===== config.mk =====
export PLATFORM = ihp-sg13g2
export DESIGN_NAME = gear_shift_controller_flat
export DESIGN_NICKNAME = d
export VERILOG_FILES = /design/src/rtl/gear_shift_if.sv /design/src/rtl/gear_shift_controller.sv /design/src/flat_wrapper.sv
export SDC_FILE = /design/constraint.sdc
export NUM_CORES = 1
export LEC_CHECK = 0
export BUFFER_PORTS_ARGS = -buffer_cell sg13g2_buf_4
export CORE_UTILIZATION = 43
export CTS_CLUSTER_DIAMETER = 40
export CTS_CLUSTER_SIZE = 8
export DETAILED_ROUTE_END_ITERATION = 12
export GPL_TIMING_DRIVEN = 0
export PLACE_DENSITY_LB_ADDON = 0.12
export RECOVER_POWER = 25
export SETUP_SLACK_MARGIN = 0.05
export SLEW_MARGIN = 20
export SYNTH_ARGS = -nofsm -noshare
export SYNTH_HDL_FRONTEND = slang
export SYNTH_SLANG_ARGS = --single-unit

===== constraint.sdc =====
create_clock -name clk -period 1.9 [get_ports clk]
set_input_delay 0.475 -clock clk [delete_from_list [all_inputs] [get_ports clk]]
set_output_delay 0.475 -clock clk [all_outputs]
set_load 0.02 [all_outputs]

===== src/rtl/gear_shift_if.sv =====
// Gear selector bus: driver-side inputs and gear/status outputs.
// master drives engine/button/brake/speed; slave (controller) returns gear status.
interface gear_shift_if;
   logic       engine_on;
   logic       btn_up;
   logic       btn_down;
   logic       is_brake_normal;
   logic       is_brake_hard;
   logic [7:0] speed;
   logic [3:0] current_gear;
   logic       shifting;
   logic       shift_done;
   logic       shift_reject;

   modport master (
      output engine_on, btn_up, btn_down,
      output is_brake_normal, is_brake_hard, speed,
      input  current_gear, shifting, shift_done, shift_reject
   );

   modport slave (
      input  engine_on, btn_up, btn_down,
      input  is_brake_normal, is_brake_hard, speed,
      output current_gear, shifting, shift_done, shift_reject
   );
endinterface


===== src/rtl/gear_shift_controller.sv =====
// Gear shift controller: debounced buttons, interlocked timed shifts P/R/N/D.
// Ports: clk, rst (async active-low), bus (gear_shift_if.slave).
module gear_shift_controller #(
   parameter int DEBOUNCE_CYCLES = 16,
   parameter int SHIFT_DELAY     = 8
) (
   input logic        clk,
   input logic        rst,
   gear_shift_if.slave bus
);

   localparam logic [3:0]  G_P = 4'd3;
   localparam logic [3:0]  G_R = 4'd6;
   localparam logic [3:0]  G_N = 4'd9;
   localparam logic [3:0]  G_D = 4'd12;
   localparam logic [15:0] CNT_LAST = 16'(DEBOUNCE_CYCLES - 1);
   localparam logic [7:0]  DLY_LOAD = 8'(SHIFT_DELAY - 1);

   typedef enum logic {IDLE, SHIFTING} state_t;

   // index 0 = up, index 1 = down
   logic [1:0]       s1, s2, deb, press;
   logic [1:0][15:0] cnt;

   state_t     state;
   logic [3:0] gear, target;
   logic [7:0] dly;
   logic       shifting, done, reject;

   logic       brake, stopped;
   logic [3:0] req_to;

   assign brake   = bus.is_brake_normal | bus.is_brake_hard;
   assign stopped = (bus.speed == 8'd0);

   function automatic logic [3:0] next_gear(input logic [3:0] g,
                                            input logic up);
      logic [3:0] n;
      n = g;
      unique case (1'b1)
         (g == G_P): n = up ? G_R : G_P;
         (g == G_R): n = up ? G_N : G_P;
         (g == G_N): n = up ? G_D : G_R;
         (g == G_D): n = up ? G_D : G_N;
         default:    n = g;
      endcase
      return n;
   endfunction

   // Same-gear moves (up in D, down in P) fall to the default and fail.
   function automatic logic legal(input logic [3:0] from,
                                  input logic [3:0] to,
                                  input logic br,
                                  input logic st);
      logic ok;
      ok = 1'b0;
      case ({from, to})
         {G_P, G_R}: ok = br & st;
         {G_R, G_P}: ok = br & st;
         {G_R, G_N}: ok = 1'b1;
         {G_N, G_R}: ok = st;
         {G_N, G_D}: ok = 1'b1;
         {G_D, G_N}: ok = 1'b1;
         default:    ok = 1'b0;
      endcase
      return ok;
   endfunction

   assign req_to = next_gear(gear, press[0]);

   // Press event is registered together with the debounced 0->1 flip.
   always_ff @(posedge clk or negedge rst) begin
      if (!rst) begin
         s1    <= '0;
         s2    <= '0;
         deb   <= '0;
         press <= '0;
         cnt   <= '0;
      end else begin
         s1 <= {bus.btn_down, bus.btn_up};
         s2 <= s1;
         for (int i = 0; i < 2; i++) begin
            press[i] <= 1'b0;
            if (s2[i] != deb[i]) begin
               if (cnt[i] == CNT_LAST) begin
                  deb[i]   <= s2[i];
                  cnt[i]   <= '0;
                  press[i] <= s2[i];
               end else begin
                  cnt[i] <= cnt[i] + 16'd1;
               end
            end else begin
               cnt[i] <= '0;
            end
         end
      end
   end

   always_ff @(posedge clk or negedge rst) begin
      if (!rst) begin
         state    <= IDLE;
         gear     <= G_P;
         target   <= G_P;
         dly      <= '0;
         shifting <= 1'b0;
         done     <= 1'b0;
         reject   <= 1'b0;
      end else begin
         done   <= 1'b0;
         reject <= 1'b0;
         if (!bus.engine_on) begin
            // Rolling with engine off: hold neutral until standstill.
            state    <= IDLE;
            shifting <= 1'b0;
            gear     <= stopped ? G_P : G_N;
         end else begin
            case (state)
               IDLE: begin
                  if (press[0] & press[1]) begin
                     reject <= 1'b1;
                  end else if (press[0] | press[1]) begin
                     if (legal(gear, req_to, brake, stopped)) begin
                        target   <= req_to;
                        dly      <= DLY_LOAD;
                        state    <= SHIFTING;
                        shifting <= 1'b1;
                     end else begin
                        reject <= 1'b1;
                     end
                  end
               end
               SHIFTING: begin
                  if (dly != 8'd0) begin
                     dly <= dly - 8'd1;
                  end else begin
                     state    <= IDLE;
                     shifting <= 1'b0;
                     if (legal(gear, target, brake, stopped)) begin
                        gear <= target;
                        done <= 1'b1;
                     end else begin
                        reject <= 1'b1;
                     end
                  end
               end
               default: state <= IDLE;
            endcase
         end
      end
   end

   assign bus.current_gear = gear;
   assign bus.shifting     = shifting;
   assign bus.shift_done   = done;
   assign bus.shift_reject = reject;

endmodule


===== src/flat_wrapper.sv =====
// flat-port wrapper written by rule: the top's interface ports become plain ports
module gear_shift_controller_flat 
#(
   parameter int DEBOUNCE_CYCLES = 16,
   parameter int SHIFT_DELAY     = 8
)
  (clk, rst, bus_engine_on, bus_btn_up, bus_btn_down, bus_is_brake_normal, bus_is_brake_hard, bus_speed, bus_current_gear, bus_shifting, bus_shift_done, bus_shift_reject);
  gear_shift_if bus_i ();
  input logic clk;
  input logic rst;
  input wire logic [$bits(bus_i.engine_on)-1:0] bus_engine_on;
  input wire logic [$bits(bus_i.btn_up)-1:0] bus_btn_up;
  input wire logic [$bits(bus_i.btn_down)-1:0] bus_btn_down;
  input wire logic [$bits(bus_i.is_brake_normal)-1:0] bus_is_brake_normal;
  input wire logic [$bits(bus_i.is_brake_hard)-1:0] bus_is_brake_hard;
  input wire logic [$bits(bus_i.speed)-1:0] bus_speed;
  output wire logic [$bits(bus_i.current_gear)-1:0] bus_current_gear;
  output wire logic [$bits(bus_i.shifting)-1:0] bus_shifting;
  output wire logic [$bits(bus_i.shift_done)-1:0] bus_shift_done;
  output wire logic [$bits(bus_i.shift_reject)-1:0] bus_shift_reject;
  assign bus_i.engine_on = bus_engine_on;
  assign bus_i.btn_up = bus_btn_up;
  assign bus_i.btn_down = bus_btn_down;
  assign bus_i.is_brake_normal = bus_is_brake_normal;
  assign bus_i.is_brake_hard = bus_is_brake_hard;
  assign bus_i.speed = bus_speed;
  assign bus_current_gear = bus_i.current_gear;
  assign bus_shifting = bus_i.shifting;
  assign bus_shift_done = bus_i.shift_done;
  assign bus_shift_reject = bus_i.shift_reject;
  gear_shift_controller #(.DEBOUNCE_CYCLES(DEBOUNCE_CYCLES), .SHIFT_DELAY(SHIFT_DELAY)) u_core (.clk(clk), .rst(rst), .bus(bus_i));
endmodule

# Yosys cells after proc, flatten, opt, wreduce, memory -nomap -nowiden
# Cells that the tools add are included.
# Widths: inputs -> output; s select.
[totals]
elab_cells = 121
regBits = 60
input_bits = 15
output_inout_bits = 7
[classes]
bitwise = 6
add_sub_neg = 3
n_mux = 55
n_eq_ne = 31
n_reduce_logical = 12
[ops]
columns = ["op", "count"]
rows = [
  ["$mux 16", 4],
  ["$eq 8x8->1 const B", 6],
  ["$add 16x1->16 const B", 2],
  ["$eq 16x4->1 const B", 2],
  ["$eq 8x7->1 const B", 4],
  ["$mux 8", 4],
  ["$mux 1", 31],
  ["$mux 4", 7],
  ["$eq 8x6->1 const B", 2],
  ["$pmux 4 s4", 1],
  ["$pmux 8 s2", 1],
  ["$reduce_and 5->1", 2],
  ["$eq 4x4->1 const B", 2],
  ["$logic_not 8->1", 1],
  ["$ne 2x1->1 const B", 4],
  ["$reduce_bool 8->1", 1],
  ["$sub 8x1->8 const B", 1],
  ["$mux 3", 2],
  ["$ne 2x2->1 const B", 3],
  ["$ne 3x2->1 const B", 2],
  ["$ne 3x3->1 const B", 2],
  ["$pmux 1 s2", 3],
  ["$pmux 1 s3", 2],
  ["$reduce_or 3->1", 2],
  ["other kinds (10)", 16],
]

# Longest topological paths before layout
# Gate-level depths: netlist of the first run.
[depth]
word_depth = 14
depth_mapped = 7
ltp_nobuf = 6

# Worst setup path after synthesis of the first run
# OpenSTA, ideal clock, no wires.
[synth_path]
path_type = "input port to flip-flop"
start = "input port bus_speed[2]"
end = "register u_core.gear[0], in the netlist u_core.bus.current_gear[0]"
path_buffers = 0
slack_ns = 0.393
path_stages = 6
setup_ns = 0.118
arrival_ns = 1.389
required_ns = 1.782
path_cell_list = "nor4_1 > and2_1 > nand4_1 > and2_1 > or4_1 > mux2_1"
[synth_via]
elab_chain_len = 8
[synth_rtl]
columns = ["item", "line", "rtl"]
rows = [
  ["start, declared", "flat_wrapper.sv:16", "input wire logic [$bits(bus_i.speed)-1:0] bus_speed;"],
  ["$logic_not 8->1 (*)", "gear_shift_controller.sv:34", "assign stopped = (bus.speed == 8'd0);"],
  ["$and 1x1->1", "gear_shift_controller.sv:58, gear_shift_controller.sv:59", ""],
  ["$pmux 1 s3 (*)", "gear_shift_controller.sv:57", "case ({from, to})"],
  ["$mux 1 (*)", "gear_shift_controller.sv:133", "if (dly != 8'd0) begin"],
  ["$mux 1 (*)", "gear_shift_controller.sv:117", "case (state)"],
  ["$mux 1 (*)", "gear_shift_controller.sv:111", "if (!bus.engine_on) begin"],
  ["$ne 2x1->1 (no line) (*)", "-", ""],
  ["$reduce_and 3->1 (no line) (*)", "-", ""],
  ["end signal, assigned", "gear_shift_controller.sv:115", "gear <= stopped ? G_P : G_N;"],
  ["end signal, assigned", "gear_shift_controller.sv:139", "gear <= target;"],
  ["end, declared", "gear_shift_controller.sv:26", "logic [3:0] gear, target;"],
]
# Mark *: on every way between the ends. The rest lies on a longest branch, timed or not. The select of a mux whose other input is x is not followed.
# A chain may end at the register's enable or synchronous reset.

# Worst setup path after layout of the first run
[layout_path]
start = "register u_core.gear[2], in the netlist u_core.bus.current_gear[2]"
end = "register u_core.dly[6]"
[layout_via]
elab_chain_len = 11
elab_cells_between_ends = 20
cone_classes = "eq/ne: 11; mux: 6; reduce/logical: 3"
[layout_rtl]
columns = ["item", "line", "rtl"]
rows = [
  ["$eq 4x4->1, or another cell as far along", "gear_shift_controller.sv:44", "(g == G_D): n = up ? G_D : G_N;"],
  ["$pmux 4 s4", "gear_shift_controller.sv:40", "unique case (1'b1)"],
  ["$eq 8x7->1, or another cell as far along", "gear_shift_controller.sv:57", ""],
  ["$reduce_or 3->1 (no line) or $reduce_or 2->1 (tied branches)", "-", ""],
  ["$pmux 1 s3 (*)", "gear_shift_controller.sv:57", ""],
  ["$mux 1 (*)", "gear_shift_controller.sv:121", "end else if (press[0] | press[1]) begin"],
  ["$mux 1 (*)", "gear_shift_controller.sv:119", "if (press[0] & press[1]) begin"],
  ["$mux 1 (*)", "gear_shift_controller.sv:117", ""],
  ["$mux 1 (*)", "gear_shift_controller.sv:111", ""],
  ["$ne 2x1->1 (no line) (*)", "-", ""],
  ["$reduce_and 5->1 (no line) (*)", "-", ""],
  ["end signal, assigned", "gear_shift_controller.sv:134", "dly <= dly - 8'd1;"],
  ["end, declared", "gear_shift_controller.sv:27", "logic [7:0] dly;"],
]
# Marked as above.

==> results of run 1 <==
[stage by stage]
| step | total power [uW] | cells | setup WS, ps | util | instance area, um^2 |
|---|---|---|---|---|---|
| 2_1_floorplan | 1760 | 312 | 393 | - | 5400 |
| 3_3_place_gp | 1810 | 333 | 157 | 0.467 | 5700 |
| 5_1_grt | 2890 | 369 | 200 | 0.509 | 6220 |
| 3_5_place_dp | 1820 | 348 | 182 | 0.476 | 5810 |
| 4_1_cts | 2820 | 369 | 364 | 0.510 | 6220 |
| 6_report | 2790 | 369 | 316 | 0.509 | 6220 |
[final timing paths]
| kind | startpoint | to |
|---|---|---|
| worst max register to register | u_core.bus.current_gear[2]$_DFFE_PN0P_ | u_core.dly[6]$_DFFE_PN0P_ |
| worst min register to register | u_core.s1[0]$_DFF_PN0_ | u_core.s2[0]$_DFF_PN0_ |
| min in group asynchronous | rst | u_core.cnt[27]$_DFF_PN0_ |
| worst min-delay path | u_core.s1[0]$_DFF_PN0_ | u_core.s2[0]$_DFF_PN0_ |
| worst max-delay path | u_core.bus.current_gear[2]$_DFFE_PN0P_ | u_core.dly[6]$_DFFE_PN0P_ |
| max in group asynchronous | rst | u_core.cnt[31]$_DFF_PN0_ |
[per-layer routing]
metal   up-vias  track usage  wire, um
Metal4        0      0.00320       179
Metal2     1043        0.142      4270
Metal5        -            0         0
Metal3       31       0.0964      3790
Metal1     1236            -         -
[power groups by stage]
stage	clock [uW]	sequential, uW	combinational, uW
after floorplan	0	1730	35.9
after global placement	0	1730	82.1
after detailed placement	0	1720	91.3
after CTS	1020	1710	91.9
after global routing	1080	1710	101
final	994	1710	88.8
[worst reg2reg max path, delay by kind of cell, from the launching register on]
family	cells	stage delay (ps)
and+or+nand+nor	1	100
buffers and inverters	2	240
DFF	1	190
AOI/OAI and AO/OA	5	920
[final cells by class]
class / count / area share
Inverter: 22 / 0.0196
Multi-Input combinational cell: 224 / 0.367
Sequential cell: 60 / 0.473
Clock inverter: 4 / 0.00350
Timing Repair Buffer: 36 / 0.0654
Clock buffer: 17 / 0.0630
Buffer: 6 / 0.00905
[logic make-up (layout without fill, tap and decap cells)]
logic type,Yosys count,in the layout,share of synthesized area
xor+xnor,34,34,0.0915
simple gates,145,145,0.241
compound gates,42,42,0.0797
flops,60,60,0.545
buf+inv,28,85,0.0330
mux,3,3,0.0101
[cells in the final DEF, fill, tap and decap left out, types with 12 or more instances in the layout]
| cell type | Yosys | final |
|---|---|---|
| buf_4 | 1 | 20 |
| nand2_1 | 21 | 21 |
| xor2_1 | 22 | 22 |
| buf_1 | 2 | 18 |
| buf_8 | 0 | 16 |
| nor3_1 | 12 | 12 |
| o21ai_1 | 24 | 24 |
| nor2_1 | 45 | 45 |
| inv_1 | 21 | 25 |
| xnor2_1 | 12 | 12 |
| dfrbpq_1 | 60 | 60 |
| nand3_1 | 16 | 16 |
[sequential cells by signal, indices dropped and copies added, names as in the netlist, 2 cells and up]
| register | flops |
|---|---|
| u_core.dly | 8 |
| u_core.s1 | 2 |
| u_core.bus.current_gear | 4 |
| u_core.press | 2 |
| u_core.target | 4 |
| u_core.cnt | 32 |
| u_core.s2 | 2 |
| u_core.deb | 2 |
==> flow_metrics.env, run 1 <==
export IMPL_clock_sinks=60
export IMPL_slew_headroom=0.799
export IMPL_nets=382
export IMPL_power_frac_comb=0.032
export IMPL_fp_dieH_um=147
export IMPL_synth_seq_area_share=0.545
export IMPL_switching_share=0.149
export IMPL_r2r_slack_ps=320
export IMPL_cts_buffers_inserted=17
export IMPL_multiInputGateArea_um2=2280
export IMPL_syn_num_nets=327
export IMPL_taps=0
export IMPL_grt_overflow_total=0
export IMPL_worstPathArrival_ps=1770
export IMPL_drv_fanout=1
export IMPL_dpl_hpwl_mm=6.10
export IMPL_tns_ps=0
export IMPL_avgSynthCellArea_um2=17.3
export IMPL_yosysMostFrequentCell="dfrbpq_1"
export IMPL_rsz0062_at_grt="false"
export IMPL_crit_buf_inv=2
export IMPL_cpMostUsedCell="o21ai_1"
export IMPL_dr_pass1_iters=4
export IMPL_violations="max-fanout violations"
export IMPL_diodes=0
export IMPL_vdd_drop_max_mv=3.76
export IMPL_skew_ps=3.35
export IMPL_hold_class="reg2reg"
export IMPL_cp_depth=8
export IMPL_clk_latency_ps=320
export IMPL_holdBufCountCts=0
export IMPL_required_ps=2090
export IMPL_post_cts_resized=0
export IMPL_r2r_cells=8
export IMPL_critPathLaunchType="register"
export IMPL_fmax_mhz=631
export IMPL_grt_first_pass_wirelength_mm=14.7
export IMPL_endpoint_kind="register"
export IMPL_yosys_most_used_dff="dfrbpq_1"
export IMPL_postCtsSetupBuffers=0
export IMPL_die_area_um2=21600
export IMPL_switching_power_uw=416
export IMPL_yosys_area_top_type="dfrbpq_1"
export IMPL_gp_congestion=0.469
export IMPL_ys_warn_count=1
export IMPL_area_growth_pct=15.2
export IMPL_cts_tree="built"
export IMPL_drc=0
export IMPL_slowest_delay_ps=450
export IMPL_crit_type="reg2reg"
export IMPL_drive_gt1_frac=0.119
export IMPL_wirelength_mm=8.23
export IMPL_synth_common_cells="dfrbpq_1, nor2_1, o21ai_1"
export IMPL_crit_slowest_cell="a221oi_1"
export IMPL_setup_viol=0
export IMPL_clockBufferDepth=2
export IMPL_clockPowerShare=0.356
export IMPL_synth_distinct_cells=30
export IMPL_track_usage=0.0590
export IMPL_tightestPinTransition_ps=505
export IMPL_io_pins=22
export IMPL_leakagePower_uw=0.405
export IMPL_synthCells=312
export IMPL_ys_seq_elements=60
export IMPL_powerDensity_nw_per_um2=449
export IMPL_cts_root_buf="buf_4"
export IMPL_drtAntennaViolNets=0
export IMPL_cp_max_fo=8
export IMPL_finalCritPeriodShare=0.834
export IMPL_clkTransAtPathRegs_ps=30
export IMPL_synth_top_area_frac=0.545
export IMPL_grt_pass1_vias=2469
export IMPL_whs_path_depth=0
export IMPL_synthesis_area_um2=5400
export IMPL_worst_hold_slack_ps=195
export IMPL_core_area_um2=12200
export IMPL_min_period_ps=1580
export IMPL_hold_viol=0
export IMPL_viasPerCell=6.26
export IMPL_rows=29
export IMPL_seqPwrFrac=0.612
export IMPL_intPower_uw=2370
export IMPL_worstPathCellList="buf_2 -> buf_1 -> nor2_1 -> a22oi_1 -> a21oi_1 -> a221oi_1 -> o21ai_1 -> o21ai_1"
export IMPL_ff_latch_area_um2=2940
export IMPL_slew_violations=0
export IMPL_drtIter0Drc=137
export IMPL_max_cap_violations=0
export IMPL_fillCellCount=700
export IMPL_num_vias=2310
export IMPL_grt_max_degree=17
export IMPL_synth_area_leaders="dfrbpq_1, nor2_1, xor2_1"
export IMPL_antenna_found_initial=0
export IMPL_cts_max_level=4
export IMPL_status="finished with violations"
export IMPL_wl_per_cell_um=22.3
export IMPL_numPortBuffers=21
export IMPL_critPathTopFamily="compound AO/OA/AOI/OAI gates"
export IMPL_die_x_um=147
export IMPL_start_util=0.442
(Power assumes the default switching activity.)
==> run 2: changes to the inputs <==
==> constraint.sdc (replaced) <==
create_clock -name clk -period 1.4 [get_ports clk]
set_input_delay 0.35 -clock clk [delete_from_list [all_inputs] [get_ports clk]]
set_output_delay 0.35 -clock clk [all_outputs]
set_load 0.02 [all_outputs]
==> flow_metrics.env, run 2 (synthesized netlist as in run 1, its figures left out) <==
export IMPL_core_area_um2=12200
export IMPL_nets=410
export IMPL_final_core_util=0.539
export IMPL_wl_per_cell_um=21.4
export IMPL_die_x_um=147
export IMPL_power_uw=3790
export IMPL_drc=0
export IMPL_hold_viol=0
export IMPL_slew_violations=0
export IMPL_tns_ps=0
export IMPL_fp_dieH_um=147
export IMPL_fmax_mhz=757
export IMPL_mostFrequentLayoutCell="dfrbpq_1"
export IMPL_metal4_length_um=237
export IMPL_grt_overflow_total=0
export IMPL_drtIter0Drc=122
export IMPL_finalCritPeriodShare=0.944
export IMPL_largest_reg_flops=32
export IMPL_status="finished with violations"
export IMPL_dr_pass1_iters=4
export IMPL_dpl_instance_area_um2=5830
export IMPL_endpoint_kind="register"
export IMPL_clock_sinks=60
export IMPL_start_util=0.442
export IMPL_clockBufferDepth=2
export IMPL_drv_fanout=1
export IMPL_fillCellCount=673
export IMPL_clk_latency_ps=320
export IMPL_grt_first_pass_wirelength_mm=14.3
export IMPL_wirelength_mm=8.50
export IMPL_worstPathArrival_ps=1520
export IMPL_diodes=0
export IMPL_clkTransAtPathRegs_ps=30
export IMPL_reg_top3="u_core.cnt: 32 flops, u_core.dly: 8 flops"
export IMPL_grt_max_degree=17
export IMPL_rows=29
export IMPL_powerDensity_nw_per_um2=576
export IMPL_crit_type="reg2reg"
export IMPL_ff_latch_area_um2=2950
export IMPL_num_vias=2380
export IMPL_final_area_um2=6580
export IMPL_regMostFlops="u_core.cnt"
export IMPL_numPortBuffers=21
export IMPL_min_period_ps=1320
export IMPL_taps=0
export IMPL_drtAntennaViolNets=0
export IMPL_dpl_hpwl_mm=6.09
export IMPL_critPathLaunchType="register"
export IMPL_slew_headroom=0.870
export IMPL_maxUsedRoutingLayer="Metal4"
export IMPL_violations="max-fanout violations"
export IMPL_rsz0062_at_grt="true"
export IMPL_gp_congestion=0.453
export IMPL_cts_buffers_inserted=17
export IMPL_cts_max_level=4
export IMPL_multiInputGateArea_um2=2350
export IMPL_cp_max_fo=6
export IMPL_tightestPinTransition_ps=327
export IMPL_final_cell_mix="dfrbpq_1, nor2_1, buf_1"
export IMPL_antenna_found_initial=0
export IMPL_max_cap_violations=0
export IMPL_grt_pass1_vias=2460
export IMPL_leakagePower_uw=0.389
export IMPL_wl_metal3_mm=3.70
export IMPL_cts_tree="built"
export IMPL_viasPerCell=5.99
export IMPL_cts_root_buf="buf_4"
export IMPL_drt_metal2_wl_mm=4.56
export IMPL_drive_gt1_frac=0.179
export IMPL_vdd_drop_max_mv=4.94
export IMPL_setup_viol=0
export IMPL_io_pins=22
export IMPL_skew_ps=3.59
export IMPL_area_growth_pct=22.0
export IMPL_required_ps=1600
export IMPL_track_usage=0.0578
export IMPL_hold_class="reg2reg"
export IMPL_die_area_um2=21600
[run 2: path summary, 6_finish.rpt]
| check | from | end | slack (ps) | depth (start not counted) |
|---|---|---|---|---|
| max | u_core.dly[0]$_DFFE_PN0P_ | u_core.dly[2]$_DFFE_PN0P_ | 80 | 8 |
| min | u_core.s1[0]$_DFF_PN0_ | u_core.s2[0]$_DFF_PN0_ | 190 | 0 |
| max reg2reg | u_core.dly[0]$_DFFE_PN0P_ | u_core.dly[2]$_DFFE_PN0P_ | 80 | 8 |
| min reg2reg | u_core.s1[0]$_DFF_PN0_ | u_core.s2[0]$_DFF_PN0_ | 190 | 0 |
| max in group asynchronous | rst | u_core.cnt[14]$_DFF_PN0_ | 330 | 5 |
| min in group asynchronous | rst | u_core.dly[3]$_DFFE_PN0P_ | 460 | 2 |
[run 2: per-stage QoR]
stage | hold WS [ps] | cells | setup WS, ps
after floorplan | 184 | 312 | 86.7
after global placement | 185 | 333 | -141
after detailed placement | 185 | 348 | -167
after CTS | 94.9 | 379 | 39.0
after global routing | 203 | 397 | -32.5
final | 193 | 397 | 78.2
[run 2: critical path: stages (launching register included)]
cell	delay, ps
dfrbpq_2	200
or4_1	210
buf_4	100
nor4_2	180
a21oi_2	120
a221oi_1	110
buf_4	160
nand2b_1	80
a22oi_1	60
[run 2: where the power goes]
group	switching, uW	total, uW	internal (uW)
clock	470	1340	866
sequential	10.6	2320	2310
combinational	75.7	136	60.6
[run 2: cell type report]
| class | instances | share of cell area |
|---|---|---|
| multi-input cells | 224 | 0.357 |
| flip-flops and latches | 60 | 0.449 |
| plain buffers | 6 | 0.0107 |
| repair buffers | 64 | 0.102 |
| clock inverters | 4 | 0.00331 |
| inverters | 22 | 0.0190 |
| clock buffers | 17 | 0.0595 |
[run 2: routing by layer]
layer | vias up | global-route usage
Metal1 | 1296 | -
Metal5 | - | 0
Metal4 | 0 | 0.000214
Metal3 | 34 | 0.0907
Metal2 | 1050 | 0.147
[run 2: timing repair]
action,4_1_cts,5_1_grt
hold buffers,0,0
pin swaps,8,21
setup buffers,10,19
endpoints found under the setup margin,23,29
gates resized for setup,9,22
==> run 3: changes to the inputs <==
--- a/config.mk
+++ b/config.mk
@@ -7,6 +7,7 @@
 export LEC_CHECK = 0
 export BUFFER_PORTS_ARGS = -buffer_cell sg13g2_buf_4
 export CORE_UTILIZATION = 43
+export CTS_BUF_LIST = sg13g2_buf_4
 export CTS_CLUSTER_DIAMETER = 40
 export CTS_CLUSTER_SIZE = 8
 export DETAILED_ROUTE_END_ITERATION = 12
==> flow_metrics.env, run 3 (synthesized netlist as in run 1, its figures left out) <==
export IMPL_seqPwrFrac=0.705
export IMPL_slew_violations=0
export IMPL_power_uw=3290
export IMPL_antenna_found_initial=0
export IMPL_reg_top3="u_core.cnt: 32 flops, u_core.dly: 8 flops"
export IMPL_clockPowerShare=0.256
export IMPL_grt_pass1_vias=2449
export IMPL_cts_tree="built"
export IMPL_holdBufCountCts=0
export IMPL_skew_ps=6.99
export IMPL_violations="max-fanout violations"
export IMPL_vdd_drop_max_mv=6.82
export IMPL_viasPerCell=6.01
export IMPL_fp_dieH_um=147
export IMPL_grt_first_pass_wirelength_mm=14.2
export IMPL_clkTransAtPathRegs_ps=40
export IMPL_cts_buffers_inserted=17
export IMPL_dpl_instance_area_um2=5830
export IMPL_drive_gt1_frac=0.171
export IMPL_nets=411
export IMPL_finalCritPeriodShare=0.953
export IMPL_diodes=0
export IMPL_num_vias=2392
export IMPL_hold_viol=0
export IMPL_die_area_um2=21600
export IMPL_drv_fanout=1
export IMPL_stdcell_count=398
export IMPL_powerDensity_nw_per_um2=513
export IMPL_ff_latch_area_um2=2950
export IMPL_rows=29
export IMPL_fillCellCount=684
export IMPL_endpoint_kind="register"
export IMPL_setup_viol=0
export IMPL_hold_class="reg2reg"
export IMPL_clk_latency_ps=280
export IMPL_multiInputGateArea_um2=2340
export IMPL_drc=0
export IMPL_grt_overflow_total=0
export IMPL_place_inst=348
export IMPL_final_area_um2=6400
export IMPL_cts_max_level=4
export IMPL_leakagePower_uw=0.394
export IMPL_drtAntennaViolNets=0
export IMPL_max_cap_violations=0
export IMPL_clock_sinks=60
export IMPL_io_pins=22
export IMPL_gp_congestion=0.453
export IMPL_numPortBuffers=21
export IMPL_regMostFlops="u_core.cnt"
export IMPL_min_period_ps=1330
export IMPL_cp_max_fo=8
export IMPL_clockBufferDepth=2
export IMPL_cts_root_buf="buf_4"
export IMPL_taps=0
export IMPL_required_ps=1570
export IMPL_drtIter0Drc=134
export IMPL_die_x_um=147
export IMPL_track_usage=0.0575
export IMPL_tightestPinTransition_ps=326
export IMPL_tns_ps=0
export IMPL_start_util=0.442
export IMPL_core_area_um2=12200
export IMPL_worstPathArrival_ps=1500
export IMPL_area_growth_pct=18.7
export IMPL_dpl_hpwl_mm=6.09
export IMPL_power_frac_comb=0.039
export IMPL_final_cell_mix="dfrbpq_1, nor2_1, buf_1"
export IMPL_switching_power_uw=479
export IMPL_switching_share=0.146
export IMPL_status="finished with violations"
export IMPL_rsz0062_at_grt="true"
export IMPL_crit_type="reg2reg"
export IMPL_intPower_uw=2810
export IMPL_largest_reg_flops=32
export IMPL_slew_headroom=0.870
export IMPL_critPathLaunchType="register"
export IMPL_dr_pass1_iters=4
export IMPL_fmax_mhz=750
export IMPL_wl_per_cell_um=21.6
export IMPL_wirelength_mm=8.60
export IMPL_grt_max_degree=17
export IMPL_mostFrequentLayoutCell="dfrbpq_1"
-- run 3: changes by cell type in the layout (fill, tap and decap cells not counted), moves of 2 or more --
cell	before	now
buf_4	22	38
buf_8	19	1
buf_2	5	7
nor2_1	41	43
nor2_2	4	2
-- run 3: what timing repair did --
item | in CTS | in global routing
resized for setup | 9 | 15
pin swaps | 8 | 15
endpoints found under the setup margin | 23 | 29
setup buffers | 10 | 20
hold endpoints to repair | 0 | 0
-- run 3: per-stage QoR --
stage / hold WS, ps / setup slack [ps] / util
final: 195 / 66.3 / 0.525
after global routing: 206 / -23.1 / 0.525
after CTS: 146 / 32.3 / 0.508
after detailed placement: 185 / -167 / 0.478
after global placement: 185 / -141 / 0.469
after floorplan: 184 / 86.7 / -
-- run 3: area by class of cell --
class                      count  area share
inverter                      22      0.0196
timing repair buffer          65       0.101
clock buffer                  17      0.0385
multi-input combinational    224       0.365
buffer                         6      0.0111
clock inverter                 4     0.00340
sequential                    60       0.461
-- run 3: path summary, 6_finish.rpt --
path | start | endpoint | slack (ps) | cells after the start
worst min register to register | u_core.s1[0]$_DFF_PN0_ | u_core.s2[0]$_DFF_PN0_ | 200 | 0
worst max-delay path | u_core.bus.current_gear[1]$_DFFE_PN1P_ | u_core.bus.current_gear[0]$_DFFE_PN1P_ | 70 | 7
min in group asynchronous | rst | u_core.dly[3]$_DFFE_PN0P_ | 500 | 2
worst max register to register | u_core.bus.current_gear[1]$_DFFE_PN1P_ | u_core.bus.current_gear[0]$_DFFE_PN1P_ | 70 | 7
worst min-delay path | u_core.s1[0]$_DFF_PN0_ | u_core.s2[0]$_DFF_PN0_ | 200 | 0
max in group asynchronous | rst | u_core.cnt[2]$_DFF_PN0_ | 290 | 5
-- run 3: worst max-delay path, cell delays in order, from the launching register on --
cell and delay [ps]:
dfrbpq_1 170, buf_2 70, buf_2 110, xor2_1 200, nor4_2 80, a221oi_1 190
or4_1 220, mux2_1 180
-- run 3: routing by layer --
metal	track usage	share of wire	vias up	wire length [um]
Metal5	0	0.0014	-	12
Metal4	0	0.018	6	154
Metal3	0.0900	0.43	34	3720
Metal2	0.147	0.55	1059	4710
Metal1	-	-	1293	-
-- run 3: power groups by stage --
stage | sequential, uW | combinational, uW | clock (uW)
5_1_grt | 2320 | 144 | 945
4_1_cts | 2310 | 127 | 872
2_1_floorplan | 2340 | 49.0 | 0
3_5_place_dp | 2340 | 125 | 0
3_3_place_gp | 2340 | 110 | 0
6_report | 2320 | 128 | 843
